--- src/rtl/lfsr_seq_ctrl_pkg.sv ---
`default_nettype none
// ============================================================================
// Module   : lfsr_seq_ctrl_pkg
// Purpose  : Shared state encoding and constants for the LFSR sequencer.
// Revision : 1.0
// ============================================================================
package lfsr_seq_ctrl_pkg;

    typedef enum logic [1:0] {
        ST_IDLE = 2'd0,
        ST_RUN  = 2'd1,
        ST_DONE = 2'd2
    } state_e;

    localparam logic [3:0] LFSR_DEFAULT_SEED = 4'b1000;
    localparam int unsigned DIV_DEFAULT      = 25_000_000;

    // All-zero locks the LFSR up, so it is replaced by the default seed.
    function automatic logic [3:0] safe_seed(input logic [3:0] s);
        return (s == 4'b0000) ? LFSR_DEFAULT_SEED : s;
    endfunction

endpackage
`default_nettype wire

--- src/rtl/lfsr_seq_ctrl_if.sv ---
`default_nettype none
// ============================================================================
// Module   : lfsr_seq_ctrl_if
// Purpose  : Controller <-> 4-bit shift-register datapath connection.
// Revision : 1.0
// ============================================================================
interface lfsr_seq_ctrl_if;
    logic       shift_en;
    logic       ld;
    logic [3:0] ld_val;
    logic [3:0] lfsr_q;

    modport master (output shift_en, output ld, output ld_val, input lfsr_q);
    modport slave  (input shift_en, input ld, input ld_val, output lfsr_q);
endinterface
`default_nettype wire

--- src/rtl/lfsr_seq_ctrl_tick_div.sv ---
`default_nettype none
// ============================================================================
// Module   : tick_div
// Purpose  : Loadable modulo-div_val counter with clear/enable, one-cycle tick.
// Revision : 1.0
// ============================================================================
module tick_div #(
    parameter int DIV_W = 26
) (
    input  wire logic             clk,
    input  wire logic             aset,
    input  wire logic             clr,
    input  wire logic             en,
    input  wire logic [DIV_W-1:0] div_val,
    output logic                  tick
);

    logic [DIV_W-1:0] cnt_q;
    logic [DIV_W-1:0] cnt_d;
    logic [DIV_W-1:0] cnt_cur;

    // A clear counts as phase 0 of the same cycle, so the clearing cycle is
    // itself the first divider cycle.
    always_comb begin
        cnt_cur = clr ? '0 : cnt_q;
        tick    = en && (cnt_cur == (div_val - DIV_W'(1)));
        cnt_d   = cnt_cur;
        if (en) begin
            cnt_d = tick ? '0 : (cnt_cur + DIV_W'(1));
        end
    end

    always_ff @(posedge clk or negedge aset) begin
        if (!aset) begin
            cnt_q <= '0;
        end else begin
            cnt_q <= cnt_d;
        end
    end

endmodule
`default_nettype wire

--- src/rtl/lfsr_seq_ctrl.sv ---
`default_nettype none
// ============================================================================
// Module   : lfsr_seq_ctrl
// Purpose  : Seed load, rate-divided run/step/burst shifting and wrap detect.
// Revision : 1.0
// ============================================================================
module lfsr_seq_ctrl
    import lfsr_seq_ctrl_pkg::*;
#(
    parameter int DIV_W  = 26,
    parameter int STEP_W = 8
) (
    input  wire logic              clk,
    input  wire logic              aset,
    input  wire logic              start,
    input  wire logic              stop,
    input  wire logic              step,
    input  wire logic              load,
    input  wire logic [3:0]        seed,
    input  wire logic [DIV_W-1:0]  div,
    input  wire logic [STEP_W-1:0] n_steps,
    lfsr_seq_ctrl_if.master        bus,
    output logic                   busy,
    output logic                   done,
    output logic                   wrap,
    output logic [STEP_W-1:0]      step_cnt
);

    state_e              state_q, state_d, state_nxt;
    logic [DIV_W-1:0]    div_q, div_d;
    logic [STEP_W-1:0]   nsteps_q, nsteps_d;
    logic [STEP_W-1:0]   step_cnt_q, step_cnt_d, step_cnt_nxt;
    logic                shift_en_q, shift_en_d;
    logic                ld_q, ld_d;
    logic [3:0]          ld_val_q, ld_val_d;
    logic [3:0]          ref_q, ref_d;
    logic                busy_q, busy_d;
    logic                done_q, done_d;
    logic                wrap_q, wrap_d;
    logic                wrap_pend_q;
    logic                step_pulse;
    logic                tick_clr;
    logic                tick_en;
    logic                tick;

    always_comb begin
        state_nxt    = state_q;
        div_d        = div_q;
        nsteps_d     = nsteps_q;
        step_cnt_nxt = step_cnt_q;
        step_pulse   = 1'b0;
        ld_d         = 1'b0;
        ld_val_d     = ld_val_q;
        ref_d        = ref_q;
        busy_d       = 1'b0;
        done_d       = 1'b0;
        tick_clr     = 1'b0;
        tick_en      = 1'b0;
        unique case (state_q)
            ST_IDLE: begin
                if (load) begin
                    ld_d     = 1'b1;
                    ld_val_d = safe_seed(seed);
                    ref_d    = safe_seed(seed);
                end else if (start) begin
                    div_d        = (div == '0) ? DIV_W'(1) : div;
                    nsteps_d     = n_steps;
                    step_cnt_nxt = '0;
                    tick_clr     = 1'b1;
                    tick_en      = 1'b1;
                    busy_d       = 1'b1;
                    state_nxt    = ST_RUN;
                end else if (step) begin
                    step_pulse = 1'b1;
                end
            end
            ST_RUN: begin
                if (stop) begin
                    state_nxt = ST_IDLE;
                end else begin
                    tick_en = 1'b1;
                    busy_d  = 1'b1;
                end
            end
            ST_DONE: begin
                done_d    = 1'b1;
                state_nxt = ST_IDLE;
            end
            default: state_nxt = ST_IDLE;
        endcase
    end

    tick_div #(.DIV_W(DIV_W)) u_tick_div (
        .clk     (clk),
        .aset    (aset),
        .clr     (tick_clr),
        .en      (tick_en),
        .div_val (div_d),
        .tick    (tick)
    );

    // busy stays high through the final shift of a burst; DONE follows it.
    always_comb begin
        shift_en_d = step_pulse | tick;
        step_cnt_d = tick ? (step_cnt_nxt + STEP_W'(1)) : step_cnt_nxt;
        state_d    = state_nxt;
        if (tick && (nsteps_d != '0) && (step_cnt_d == nsteps_d)) begin
            state_d = ST_DONE;
        end
        wrap_d = wrap_pend_q && (bus.lfsr_q == ref_q);
    end

    always_ff @(posedge clk or negedge aset) begin
        if (!aset) begin
            state_q     <= ST_IDLE;
            div_q       <= '0;
            nsteps_q    <= '0;
            step_cnt_q  <= '0;
            shift_en_q  <= 1'b0;
            ld_q        <= 1'b0;
            ld_val_q    <= LFSR_DEFAULT_SEED;
            ref_q       <= LFSR_DEFAULT_SEED;
            busy_q      <= 1'b0;
            done_q      <= 1'b0;
            wrap_q      <= 1'b0;
            wrap_pend_q <= 1'b0;
        end else begin
            state_q     <= state_d;
            div_q       <= div_d;
            nsteps_q    <= nsteps_d;
            step_cnt_q  <= step_cnt_d;
            shift_en_q  <= shift_en_d;
            ld_q        <= ld_d;
            ld_val_q    <= ld_val_d;
            ref_q       <= ref_d;
            busy_q      <= busy_d;
            done_q      <= done_d;
            wrap_q      <= wrap_d;
            wrap_pend_q <= shift_en_q;
        end
    end

    assign bus.shift_en = shift_en_q;
    assign bus.ld       = ld_q;
    assign bus.ld_val   = ld_val_q;
    assign busy         = busy_q;
    assign done         = done_q;
    assign wrap         = wrap_q;
    assign step_cnt     = step_cnt_q;

endmodule
`default_nettype wire

--- src/flat_wrapper.sv ---
// flat-port wrapper written by rule: the top's interface ports become plain ports
module lfsr_seq_ctrl_flat import lfsr_seq_ctrl_pkg::*;
#(
    parameter int DIV_W  = 26,
    parameter int STEP_W = 8
)
  (clk, aset, start, stop, step, load, seed, div, n_steps, busy, done, wrap, step_cnt, bus_shift_en, bus_ld, bus_ld_val, bus_lfsr_q);
  lfsr_seq_ctrl_if bus_i ();
  input  wire logic clk;
  input  wire logic aset;
  input  wire logic start;
  input  wire logic stop;
  input  wire logic step;
  input  wire logic load;
  input  wire logic [3:0] seed;
  input  wire logic [DIV_W-1:0] div;
  input  wire logic [STEP_W-1:0] n_steps;
  output logic busy;
  output logic done;
  output logic wrap;
  output logic [STEP_W-1:0] step_cnt;
  output wire logic [$bits(bus_i.shift_en)-1:0] bus_shift_en;
  output wire logic [$bits(bus_i.ld)-1:0] bus_ld;
  output wire logic [$bits(bus_i.ld_val)-1:0] bus_ld_val;
  input wire logic [$bits(bus_i.lfsr_q)-1:0] bus_lfsr_q;
  assign bus_shift_en = bus_i.shift_en;
  assign bus_ld = bus_i.ld;
  assign bus_ld_val = bus_i.ld_val;
  assign bus_i.lfsr_q = bus_lfsr_q;
  lfsr_seq_ctrl #(.DIV_W(DIV_W), .STEP_W(STEP_W)) u_core (.clk(clk), .aset(aset), .start(start), .stop(stop), .step(step), .load(load), .seed(seed), .div(div), .n_steps(n_steps), .bus(bus_i), .busy(busy), .done(done), .wrap(wrap), .step_cnt(step_cnt));
endmodule
--- config.mk ---
export PLATFORM = asap7
export DESIGN_NAME = lfsr_seq_ctrl_flat
export DESIGN_NICKNAME = d
export VERILOG_FILES = /design/src/rtl/lfsr_seq_ctrl_pkg.sv /design/src/rtl/lfsr_seq_ctrl_if.sv /design/src/rtl/lfsr_seq_ctrl_tick_div.sv /design/src/rtl/lfsr_seq_ctrl.sv /design/src/flat_wrapper.sv
export SDC_FILE = /design/constraint.sdc
export NUM_CORES = 1
export LEC_CHECK = 0
export ABC_AREA = 1
export BUFFER_PORTS_ARGS = -buffer_cell BUFx2_ASAP7_75t_R
export CAP_MARGIN = 20
export CELL_PAD_IN_SITES_DETAIL_PLACEMENT = 1
export CELL_PAD_IN_SITES_GLOBAL_PLACEMENT = 1
export CORE_MARGIN = 1
export CORE_UTILIZATION = 52
export CORNER = WC
export CTS_CLUSTER_SIZE = 8
export DETAILED_ROUTE_END_ITERATION = 10
export PLACE_DENSITY = 0.87
export SLEW_MARGIN = 20
export SYNTH_ARGS = -nofsm -noshare
export SYNTH_HDL_FRONTEND = slang
export SYNTH_SLANG_ARGS = --single-unit
--- constraint.sdc ---
# times in ps, capacitances in fF
create_clock -name clk -period 1505 [get_ports clk]
set_input_delay 376.25 -clock clk [delete_from_list [all_inputs] [get_ports clk]]
set_output_delay 376.25 -clock clk [all_outputs]
set_load 5 [all_outputs]
==> results.py, run 1 <==
metrics = {
    "critical_path": {
        "cp-end-kind": "flop",
        "criticalPathCategory": "input pin to flop",
        "start_kind": "input pin",
        "path_max_fanout": 28,
        "crit_required_ps": 1570,
        "worstPathArrival_ps": 1303,
        "worst-r2r-setup-slack_ps": 398,
    },
    "placed_design": {
        "place_congestion": 0.5458,
        "place_hpwl_um": 1569,
        "numPortBuffers": 64,
        "place_area_sq_um": 108.3,
        "dp.cells": 998,
    },
    "route": {
        "wirelength_um": 1947,
        "drt_iter0_markers": 133,
        "wl_m2_um": 795,
        "wl_m4_um": 137,
        "via_count": 6780,
        "routed_via_density": 6.686,
        "wire_per_inst_um": 1.920,
        "drc": 0,
        "wl_m3_um": 958,
        "firstDrtPassIters": 2,
        "antenna_left": 0,
    },
    "cells_and_area": {
        "antenna_cells": 0,
        "multiInputGateArea_sq_um": 59.53,
        "nFillCells": 1457,
        "final_area_sq_um": 110.2,
        "instances_no_fill": 1014,
        "area_growth_pct": 9.394,
        "final_layout_size_suffix_gt1_frac": 0.2401,
        "ff_latch_area_sq_um": 30.33,
        "final_net_count": 955,
    },
    "power_and_ir_drop": {
        "p_total_mw": 0.3378,
        "power_switching_mw": 0.1607,
        "p_leak_nw": 1017,
        "intPower_mw": 0.1761,
        "power.density_nw_per_um2": 3065,
        "p_comb_frac": 0.646,
        "pwr-share-clk": 0.095,
        "switching_share": 0.4757,
        "pwr-share-seq": 0.259,
        "ir_drop_v": 0.0009443,
    },
    "logic_synthesis": {
        "netlist_area_sq_um": 100.7,
        "synth_top_area_frac": 0.3011,
        "async_reset_ff_frac": 1.000,
        "yosysTopAreaCell": "DFFASRHQNx1",
        "ys_seq_area_frac": 0.3011,
        "synth.area.top_cells": "DFFASRHQNx1, NOR2x1, OAI21x1, NAND2x1, XOR2x2",
        "yosysMostFrequentCell": "INVx1",
        "postSynthAreaPerCell_sq_um": 0.1275,
        "yosysUniqueCellTypes": 39,
        "synthFlopType": "DFFASRHQNx1",
        "synth_commonest_cells": "INVx1, NOR2x1, DFFASRHQNx1, NAND2x1, OAI21x1",
        "ys_seq_elements": 80,
        "yosys_warnings": 1,
        "synth_cells": 790,
    },
    "clock_tree": {
        "htreeDepth": 3,
        "clk_pin_slew_worst_paths_ps": 42,
        "cts_made_buffers": 9,
        "cts.sinks": 80,
        "clock_path_buffers": 2,
        "cts_tree": "done",
        "postCtsSetupBuffers": 0,
        "clk_latency_ps": 97,
        "cts_hold_buf": 0,
        "cts_resized": 0,
        "cts_root_buf": "BUFx4",
    },
    "global_routing": {
        "grt_pass1_wl_um": 3144,
        "grt.total_usage": 0.09742,
        "overflow": 0,
        "grt_max_degree": 56,
        "grt_pass1_vias": 6562,
    },
    "sta": {
        "drv_slew": 0,
        "tightest_slew_ps": 233.8,
        "final.setup_skew_ps": 7.719,
        "hold_violations": 0,
        "fmax_mhz": 807.6,
        "setup_viol": 0,
        "tns_ps": 0,
        "rsz0062_at_grt": "false",
        "fin_crit_ps": 1238,
        "post-route-period-util": 0.8227,
        "relSlewSlack": 0.2692,
    },
    "flow_run": {
        "cap_violations": 0,
    },
    "floorplan": {
        "die_area_sq_um": 253.4,
        "start_util": 0.5271,
        "io_pins": 65,
        "die_x_um": 15.92,
        "die-height_um": 15.92,
        "rows": 51,
        "coreArea_sq_um": 191.1,
    },
    "hold_path": {
        "hp-class": "flop to flop",
    },
    "run_status": {
        "status": "completed",
    },
}
[critical path, cell delays in order]
cell     delay [ps]
BUFx2            30
INVx3            19
NAND2x2          21
BUFx2           119
OAI21x1          40
NAND2x1          50
NAND2x1          32
NOR2x1           52
NAND2x2          41
NOR2x2           36
AND3x2           59
XNOR2x1          38
NAND2x1          18
NOR2x1           30
NAND3x2          23
NOR3x2           56
NAND2x2          53
NAND2x1          42
AOI21x1          28
NOR2x1           23
NOR2x1           19
NAND2x1          35
OAI21x1          23
OAI21x1          22
[power by group through the flow]
stage	sequential [mW]	clock (mW)	combinational (mW)
4_1_cts	0.0878	0.0328	0.219
2_1_floorplan	0.0873	0	0.204
3_3_place_gp	0.0887	0	0.216
6_report	0.0875	0.0322	0.218
3_5_place_dp	0.0892	0	0.218
5_1_grt	0.0888	0.0342	0.229
[placed cells by master, fill, tap and decap left out, types with 3 or more instances in the layout]
cell and instances:
BUFx2 66, INVx1 142, NOR3x1 12, TIEHIx1 80, BUFx4 9, AO21x1 26, AO32x1 20, INVx3 3
OAI22x1 5, NAND3x2 3, AND5x1 5, OR3x1 4, OA21x2 10, AOI21x1 24, NOR2x1 92, AND2x2 17
NAND3x1 25, NOR2x2 15, XNOR2x2 13, AND3x1 15, XOR2x2 43, NAND2x2 18, INVx2 5, AND4x1 3
XOR2x1 7, OAI21x1 69, NAND2x1 80, INVx4 4, DFFASRHQNx1 80
[through the flow]
stage | util | setup slack [ps] | hold slack [ps]
6_report | 0.5766 | 266.8 | 70.17
5_1_grt | 0.5766 | 234.3 | 74.25
4_1_cts | 0.5766 | 270.6 | 70.87
3_5_place_dp | 0.5665 | 167.9 | 71.62
3_3_place_gp | 0.5665 | 180.7 | 71.95
2_1_floorplan | - | 361.3 | 82.92
[state kept, by name (all words and copies together) (netlist names)]
signal	flops
u_core.busy	1
u_core.div_q	26
u_core.nsteps_q	8
u_core.wrap	1
u_core.step_cnt	8
u_core.bus.shift_en	1
u_core.bus.ld_val	4
u_core.wrap_pend_q	1
u_core.state_q	2
u_core.bus.ld	1
u_core.u_tick_div.cnt_q	26
u_core.done	1
[logic make-up after synthesis]
logic type	count (synthesis)	synth area share
DFF	80	0.3011
and+or+nand+nor	296	0.3145
other	1	0.0004342
AOI/OAI and AO/OA	156	0.1734
xor gates and xnor gates	64	0.1031
buffers and inverters	193	0.1075
[routing by layer]
metal	share of wire	GRT usage	up-vias
M3	0.49	0.1961	308
M6	0	0	0
M1	-	-	2607
M4	0.070	0.01751	61
M5	0.029	0.02490	0
M2	0.41	0.2371	3804
M7	0	0	-
[path summary, 6_finish.rpt]
path,from,endpoint,depth (start not counted)
worst max-delay path,load,u_core.state_q[0]$_DFFE_PN0P_,24
worst min-delay path,u_core.bus.shift_en$_DFF_PN0_,u_core.wrap_pend_q$_DFF_PN0_,1
worst max register to register,u_core.state_q[0]$_DFFE_PN0P_,u_core.u_tick_div.cnt_q[18]$_DFF_PN0_,17
worst min register to register,u_core.bus.shift_en$_DFF_PN0_,u_core.wrap_pend_q$_DFF_PN0_,1
max in group asynchronous,aset,u_core.bus.ld_val[3]$_DFFE_PN1P_,2
min in group asynchronous,aset,u_core.div_q[18]$_DFF_PN0_,1
[layout make-up]
class,count,area share
Inverter,151,0.06192
Clock inverter,5,0.006086
Multi-Input combinational cell,516,0.5402
Tap cell,102,0.02699
Clock buffer,11,0.01151
Sequential cell,80,0.2752
Timing Repair Buffer,69,0.04631
Tie cell,80,0.03175
No activity file was read; power rests on OpenSTA's default activity.
==> run 2: changes to the inputs <==
--- a/config.mk
+++ b/config.mk
@@ -5,17 +5,17 @@
 export SDC_FILE = /design/constraint.sdc
 export NUM_CORES = 1
 export LEC_CHECK = 0
-export ABC_AREA = 1
+export ABC_AREA = 0
 export BUFFER_PORTS_ARGS = -buffer_cell BUFx2_ASAP7_75t_R
 export CAP_MARGIN = 20
 export CELL_PAD_IN_SITES_DETAIL_PLACEMENT = 1
 export CELL_PAD_IN_SITES_GLOBAL_PLACEMENT = 1
 export CORE_MARGIN = 1
-export CORE_UTILIZATION = 52
+export CORE_UTILIZATION = 44
 export CORNER = WC
 export CTS_CLUSTER_SIZE = 8
 export DETAILED_ROUTE_END_ITERATION = 10
-export PLACE_DENSITY = 0.87
+export PLACE_DENSITY = 0.78
 export SLEW_MARGIN = 20
 export SYNTH_ARGS = -nofsm -noshare
 export SYNTH_HDL_FRONTEND = slang
==> constraint.sdc (replaced) <==
# times in ps, capacitances in fF
create_clock -name clk -period 1110 [get_ports clk]
set_input_delay 277.5 -clock clk [delete_from_list [all_inputs] [get_ports clk]]
set_output_delay 277.5 -clock clk [all_outputs]
set_load 5 [all_outputs]
==> run 2 against run 1 <==
Compared with the run above:
- hold slack gained 0.49 ps
- combinational power fell by 52%
- first-iteration DRC count grew 42%
- worst setup slack lost 180 ps
- sequential share of layout area down 2.5 points
- synthesized cell count up 0.51%
- critical path type unchanged
- utilization is 5.0 points lower
- sequential power is 17% lower
- final cell count increased by 11%
- wire length grew 41%
- via count rose by 26%
- die area increased by 18%
==> results.py, run 2 <==
metrics = {
    "run_status": {
        "status": "completed",
    },
    "logic_synthesis": {
        "yosys_warnings": 1,
        "yosysMostFrequentCell": "INVx1",
        "yosysTopAreaCell": "DFFASRHQNx1",
        "ys_seq_elements": 80,
        "synth_commonest_cells": "INVx1, DFFASRHQNx1, AO21x1",
        "synth.area.top_cells": "DFFASRHQNx1, AO21x1, XNOR2x2, OA21x2, OR4x1",
        "synth_top_area_frac": 0.2957,
        "synthFlopType": "DFFASRHQNx1",
        "yosysUniqueCellTypes": 39,
        "synth_cells": 794,
        "postSynthAreaPerCell_sq_um": 0.1292,
        "ys_seq_area_frac": 0.2957,
        "async_reset_ff_frac": 1.000,
        "netlist_area_sq_um": 102.6,
    },
    "placed_design": {
        "place_hpwl_um": 2191,
        "dp_worst_setup_slack_ps": -9.243,
        "place_congestion": 0.5947,
        "dp.cells": 1110,
        "numPortBuffers": 64,
    },
    "critical_path": {
        "reg2reg_from": "u_core.state_q[0]$_DFFE_PN0P_",
        "cp-end-kind": "flop",
        "path_max_fanout": 13,
        "start_kind": "input pin",
        "criticalPathCategory": "input pin to flop",
        "crit_required_ps": 1175,
        "crit_start": "load",
        "r2r_cells": 13,
        "worstPathArrival_ps": 1090,
    },
    "route": {
        "antenna_left": 0,
        "drt_iter0_markers": 189,
        "drc": 0,
        "wirelength_um": 2737,
        "routed_via_density": 7.567,
        "via_count": 8521,
        "firstDrtPassIters": 4,
        "wire_per_inst_um": 2.431,
    },
    "cells_and_area": {
        "area_growth_pct": 18.15,
        "nFillCells": 1671,
        "antenna_cells": 0,
        "final_cell_mix": "BUFx2, INVx1, DFFASRHQNx1, TIEHIx1, AO21x1",
        "multiInputGateArea_sq_um": 64.21,
        "postLayoutCoreUtil": 0.5263,
        "reg_top3": "u_core.div_q x26, u_core.u_tick_div.cnt_q x26",
        "final_layout_size_suffix_gt1_frac": 0.3817,
        "instances_no_fill": 1126,
        "ff_latch_area_sq_um": 30.33,
        "final_common_cell": "BUFx2",
        "final_net_count": 1057,
    },
    "global_routing": {
        "grt_max_degree": 47,
        "grt_pass1_vias": 7966,
        "grt.total_usage": 0.1109,
        "grt_pass1_wl_um": 4236,
        "overflow": 0,
    },
    "clock_tree": {
        "clk_pin_slew_worst_paths_ps": 46,
        "clock_path_buffers": 2,
        "cts_made_buffers": 9,
        "cts_root_buf": "BUFx4",
        "cts_hold_buf": 0,
        "cts_resized": 0,
        "postCtsSetupBuffers": 0,
        "cts_tree": "done",
        "cts.sinks": 80,
        "clk_latency_ps": 98,
        "htreeDepth": 3,
    },
    "sta": {
        "setup_ws_ps": 85.01,
        "final.setup_skew_ps": 7.811,
        "tightest_slew_ps": 201.6,
        "hold_violations": 0,
        "fin_crit_ps": 1025,
        "rsz0062_at_grt": "false",
        "drv_slew": 0,
        "tns_ps": 0,
        "fmax_mhz": 975.6,
        "relSlewSlack": 0.3699,
        "setup_viol": 0,
        "post-route-period-util": 0.9234,
    },
    "floorplan": {
        "io_pins": 65,
        "die_area_sq_um": 298.1,
        "rows": 56,
        "start_util": 0.4454,
        "coreArea_sq_um": 230.2,
        "die-height_um": 17.27,
        "die_x_um": 17.27,
    },
    "power_and_ir_drop": {
        "p_total_mw": 0.2209,
        "ir_drop_v": 0.0006730,
        "p_leak_nw": 1249,
        "power.density_nw_per_um2": 1823,
    },
    "flow_run": {
        "cap_violations": 0,
    },
    "hold_path": {
        "hp-class": "flop to flop",
        "holdPathStages": 1,
        "min_from": "u_core.bus.shift_en$_DFF_PN0_",
    },
}
[run 2: metrics by stage]
stage | hold WS (ps) | area (sq um)
after floorplan | 87.75 | 106.0
after global placement | 72.16 | 119.1
after detailed placement | 71.79 | 119.1
after CTS | 71.35 | 121.2
after global routing | 77.56 | 121.2
final | 70.65 | 121.2
[run 2: final cells by class]
| type | instances | share of cell area |
|---|---|---|
| clock buffers | 9 | 0.007580 |
| clock inverters | 7 | 0.009746 |
| inverters | 89 | 0.03249 |
| multi-input cells | 571 | 0.5299 |
| flip-flops and latches | 80 | 0.2503 |
| well taps | 112 | 0.02695 |
| tie cells | 80 | 0.02888 |
| repair buffers | 178 | 0.1142 |
[run 2: power by group]
group          total [mW]  switching, mW  internal, mW  leakage [nW]
clock network      0.0433         0.0282        0.0151          27.9
registers          0.0729         0.0103        0.0625           182
logic               0.105         0.0517        0.0519          1040
[run 2: worst max-delay path: stages]
cell and delay [ps]:
BUFx2 37, INVx2 34, BUFx3 46, AO31x2 35, AO222x2 74, OR3x1 55, BUFx6f 39, OR4x1 58
AO221x1 50, AO32x1 49, OR5x1 92, OR5x1 85, XNOR2x2 45, OR5x1 87, NOR3x1 20
[run 2: kinds of logic after synthesis]
kind of cell / count (synthesis) / synth area share
other: 1 / 0.0004265
buffers and inverters: 142 / 0.07777
flip-flops: 80 / 0.2957
AO/OA/AOI/OAI: 202 / 0.2450
XOR/XNOR: 51 / 0.07976
AND/OR/NAND/NOR: 318 / 0.3014
[run 2: routing by layer]
layer / vias to the layer above / global-route usage / wire length, um
M1: 3198 / - / -
M2: 4822 / 0.2779 / 1140
M3: 460 / 0.2261 / 1337
M4: 41 / 0.01784 / 222
M5: 0 / 0.01698 / 36
M6: 0 / 0 / 0
M7: - / 0 / 0
[run 2: final timing paths]
path,end,slack [ps]
max,u_core.state_q[1]$_DFFE_PN0P_,85
min,u_core.wrap_pend_q$_DFF_PN0_,71
max reg2reg,u_core.state_q[1]$_DFFE_PN0P_,88
min reg2reg,u_core.wrap_pend_q$_DFF_PN0_,71
max in group asynchronous,u_core.div_q[5]$_DFF_PN0_,730
min in group asynchronous,u_core.busy$_DFF_PN0_,203
==> run 3: changes to the inputs <==
--- a/config.mk
+++ b/config.mk
@@ -11,11 +11,12 @@
 export CELL_PAD_IN_SITES_DETAIL_PLACEMENT = 1
 export CELL_PAD_IN_SITES_GLOBAL_PLACEMENT = 1
 export CORE_MARGIN = 1
-export CORE_UTILIZATION = 44
+export CORE_UTILIZATION = 45
 export CORNER = WC
+export CTS_BUF_LIST = BUFx4_ASAP7_75t_R BUFx8_ASAP7_75t_R
 export CTS_CLUSTER_SIZE = 8
 export DETAILED_ROUTE_END_ITERATION = 10
-export PLACE_DENSITY = 0.78
+export PLACE_DENSITY = 0.79
 export SLEW_MARGIN = 20
 export SYNTH_ARGS = -nofsm -noshare
 export SYNTH_HDL_FRONTEND = slang
==> run 3 against run 2 <==
Compared with the run above:
- non-clock buffer count grew 18
- largest power group unchanged
- first-iteration DRC count grew 21%
- global-route usage grew 0.59 points
- final cell count grew 1.4%
- maximum frequency is essentially flat
- register-to-register slack lost 3 ps
- sequential share of layout area shrank 0.33 points
==> results.py, run 3 (same netlist as run 2, synthesis figures left out) <==
metrics = {
    "run_status": {
        "status": "completed",
    },
    "global_routing": {
        "grt_pass1_wl_um": 4248,
        "grt_max_degree": 47,
        "grt.total_usage": 0.1168,
        "overflow": 0,
        "grt_pass1_vias": 7995,
    },
    "cells_and_area": {
        "reg_top3": "u_core.div_q x26, u_core.u_tick_div.cnt_q x26",
        "final_common_cell": "BUFx2",
        "final_area_sq_um": 122.8,
        "final_net_count": 1075,
        "final_cell_mix": "BUFx2, INVx1, DFFASRHQNx1, TIEHIx1, AO21x1",
        "area_growth_pct": 19.73,
        "antenna_cells": 0,
        "final_layout_size_suffix_gt1_frac": 0.3924,
    },
    "floorplan": {
        "rows": 55,
        "die_area_sq_um": 292.3,
        "start_util": 0.4584,
        "io_pins": 65,
        "die-height_um": 17.10,
        "die_x_um": 17.10,
        "coreArea_sq_um": 223.7,
    },
    "clock_tree": {
        "cts_tree": "done",
        "cts_hold_buf": 0,
        "clock_path_buffers": 2,
        "cts.sinks": 80,
        "cts_made_buffers": 9,
        "clk_latency_ps": 102,
        "htreeDepth": 3,
        "clk_pin_slew_worst_paths_ps": 48,
        "cts_resized": 0,
        "postCtsSetupBuffers": 0,
        "cts_root_buf": "BUFx4",
    },
    "sta": {
        "hold_violations": 0,
        "drv_slew": 0,
        "setup_viol": 0,
        "post-route-period-util": 0.9235,
        "fmax_mhz": 975.5,
        "tightest_slew_ps": 207.8,
        "final.setup_skew_ps": 9.997,
        "relSlewSlack": 0.3505,
        "rsz0062_at_grt": "false",
        "fin_crit_ps": 1025,
        "tns_ps": 0,
        "setup_ws_ps": 84.91,
    },
    "placed_design": {
        "place_congestion": 0.6021,
        "numPortBuffers": 64,
        "dp_worst_setup_slack_ps": -12.51,
        "place_area_sq_um": 120.1,
        "place_hpwl_um": 2217,
    },
    "critical_path": {
        "cp-end-kind": "flop",
        "start_kind": "flop",
        "path_max_fanout": 24,
        "crit_required_ps": 1180,
        "worstPathArrival_ps": 1095,
        "criticalPathCategory": "flop to flop",
    },
    "route": {
        "via_count": 8683,
        "wirelength_um": 2767,
        "routed_via_density": 7.603,
        "drt_iter0_markers": 228,
        "wire_per_inst_um": 2.423,
        "antenna_left": 0,
        "drc": 0,
        "firstDrtPassIters": 4,
    },
    "power_and_ir_drop": {
        "power.density_nw_per_um2": 1810,
        "p_leak_nw": 1275,
        "ir_drop_v": 0.0006343,
    },
    "hold_path": {
        "hp-class": "flop to flop",
    },
    "flow_run": {
        "cap_violations": 0,
    },
}
run 3: changes by cell type in the layout (fill, tap and decap cells not counted), sizes merged:
cell / before / now
BUF: 187 / 205
CKINVDC: 2 / 3
INV: 94 / 93
run 3: worst paths after layout:
| kind | startpoint | end | slack [ps] | depth (start not counted) |
|---|---|---|---|---|
| setup / recovery | u_core.state_q[0]$_DFFE_PN0P_ | u_core.state_q[1]$_DFFE_PN0P_ | 85 | 13 |
| hold / removal | u_core.bus.shift_en$_DFF_PN0_ | u_core.wrap_pend_q$_DFF_PN0_ | 74 | 1 |
| setup reg to reg | u_core.state_q[0]$_DFFE_PN0P_ | u_core.state_q[1]$_DFFE_PN0P_ | 85 | 13 |
| hold reg to reg | u_core.bus.shift_en$_DFF_PN0_ | u_core.wrap_pend_q$_DFF_PN0_ | 74 | 1 |
| max in group asynchronous | aset | u_core.div_q[5]$_DFF_PN0_ | 683 | 4 |
| min in group asynchronous | aset | u_core.busy$_DFF_PN0_ | 198 | 1 |
run 3: power by group:
part | switching, mW | internal [mW] | leakage, nW | total, mW
registers | 0.0103 | 0.0625 | 182 | 0.0730
clock network | 0.0286 | 0.0150 | 27.4 | 0.0436
logic | 0.0519 | 0.0526 | 1060 | 0.106
run 3: worst max-delay path, cell delays in order, from the launching register on:
cell,delay [ps]
DFFASRHQNx1,128
AND2x2,113
BUFx2,82
AND4x1,78
AO21x1,64
AND3x1,54
AND5x1,66
NOR2x1,26
AO32x1,50
OR5x1,91
OR5x1,86
XNOR2x2,45
OR5x1,86
NOR3x1,20
run 3: final cells by class:
cell class	instances	area (sq um)
Timing Repair Buffer	196	15.32
Fill cell	1647	100.9
Tap cell	110	3.208
Multi-Input combinational cell	571	64.21
Sequential cell	80	30.33
Clock inverter	7	1.371
Clock buffer	9	0.9185
Tie cell	80	3.499
Inverter	89	3.937
run 3: metrics by stage:
| stage | utilization | hold slack, ps | instances | power (mW) |
|---|---|---|---|---|
| 2_1_floorplan | - | 87.75 | 873 | 0.1565 |
| 3_5_place_dp | 0.5368 | 76.50 | 1124 | 0.1788 |
| 6_report | 0.5488 | 74.20 | 1142 | 0.2223 |
| 4_1_cts | 0.5470 | 75.55 | 1140 | 0.2221 |
| 3_3_place_gp | 0.5368 | 71.57 | 1124 | 0.1777 |
| 5_1_grt | 0.5488 | 79.18 | 1142 | 0.2306 |
run 3: metal layers:
layer,GRT usage,vias to the layer above,wire (um)
M1,-,3234,-
M2,0.2820,4862,1074
M3,0.2341,537,1343
M4,0.03152,50,296
M5,0.02120,0,51
M6,0,0,0
M7,0,-,0
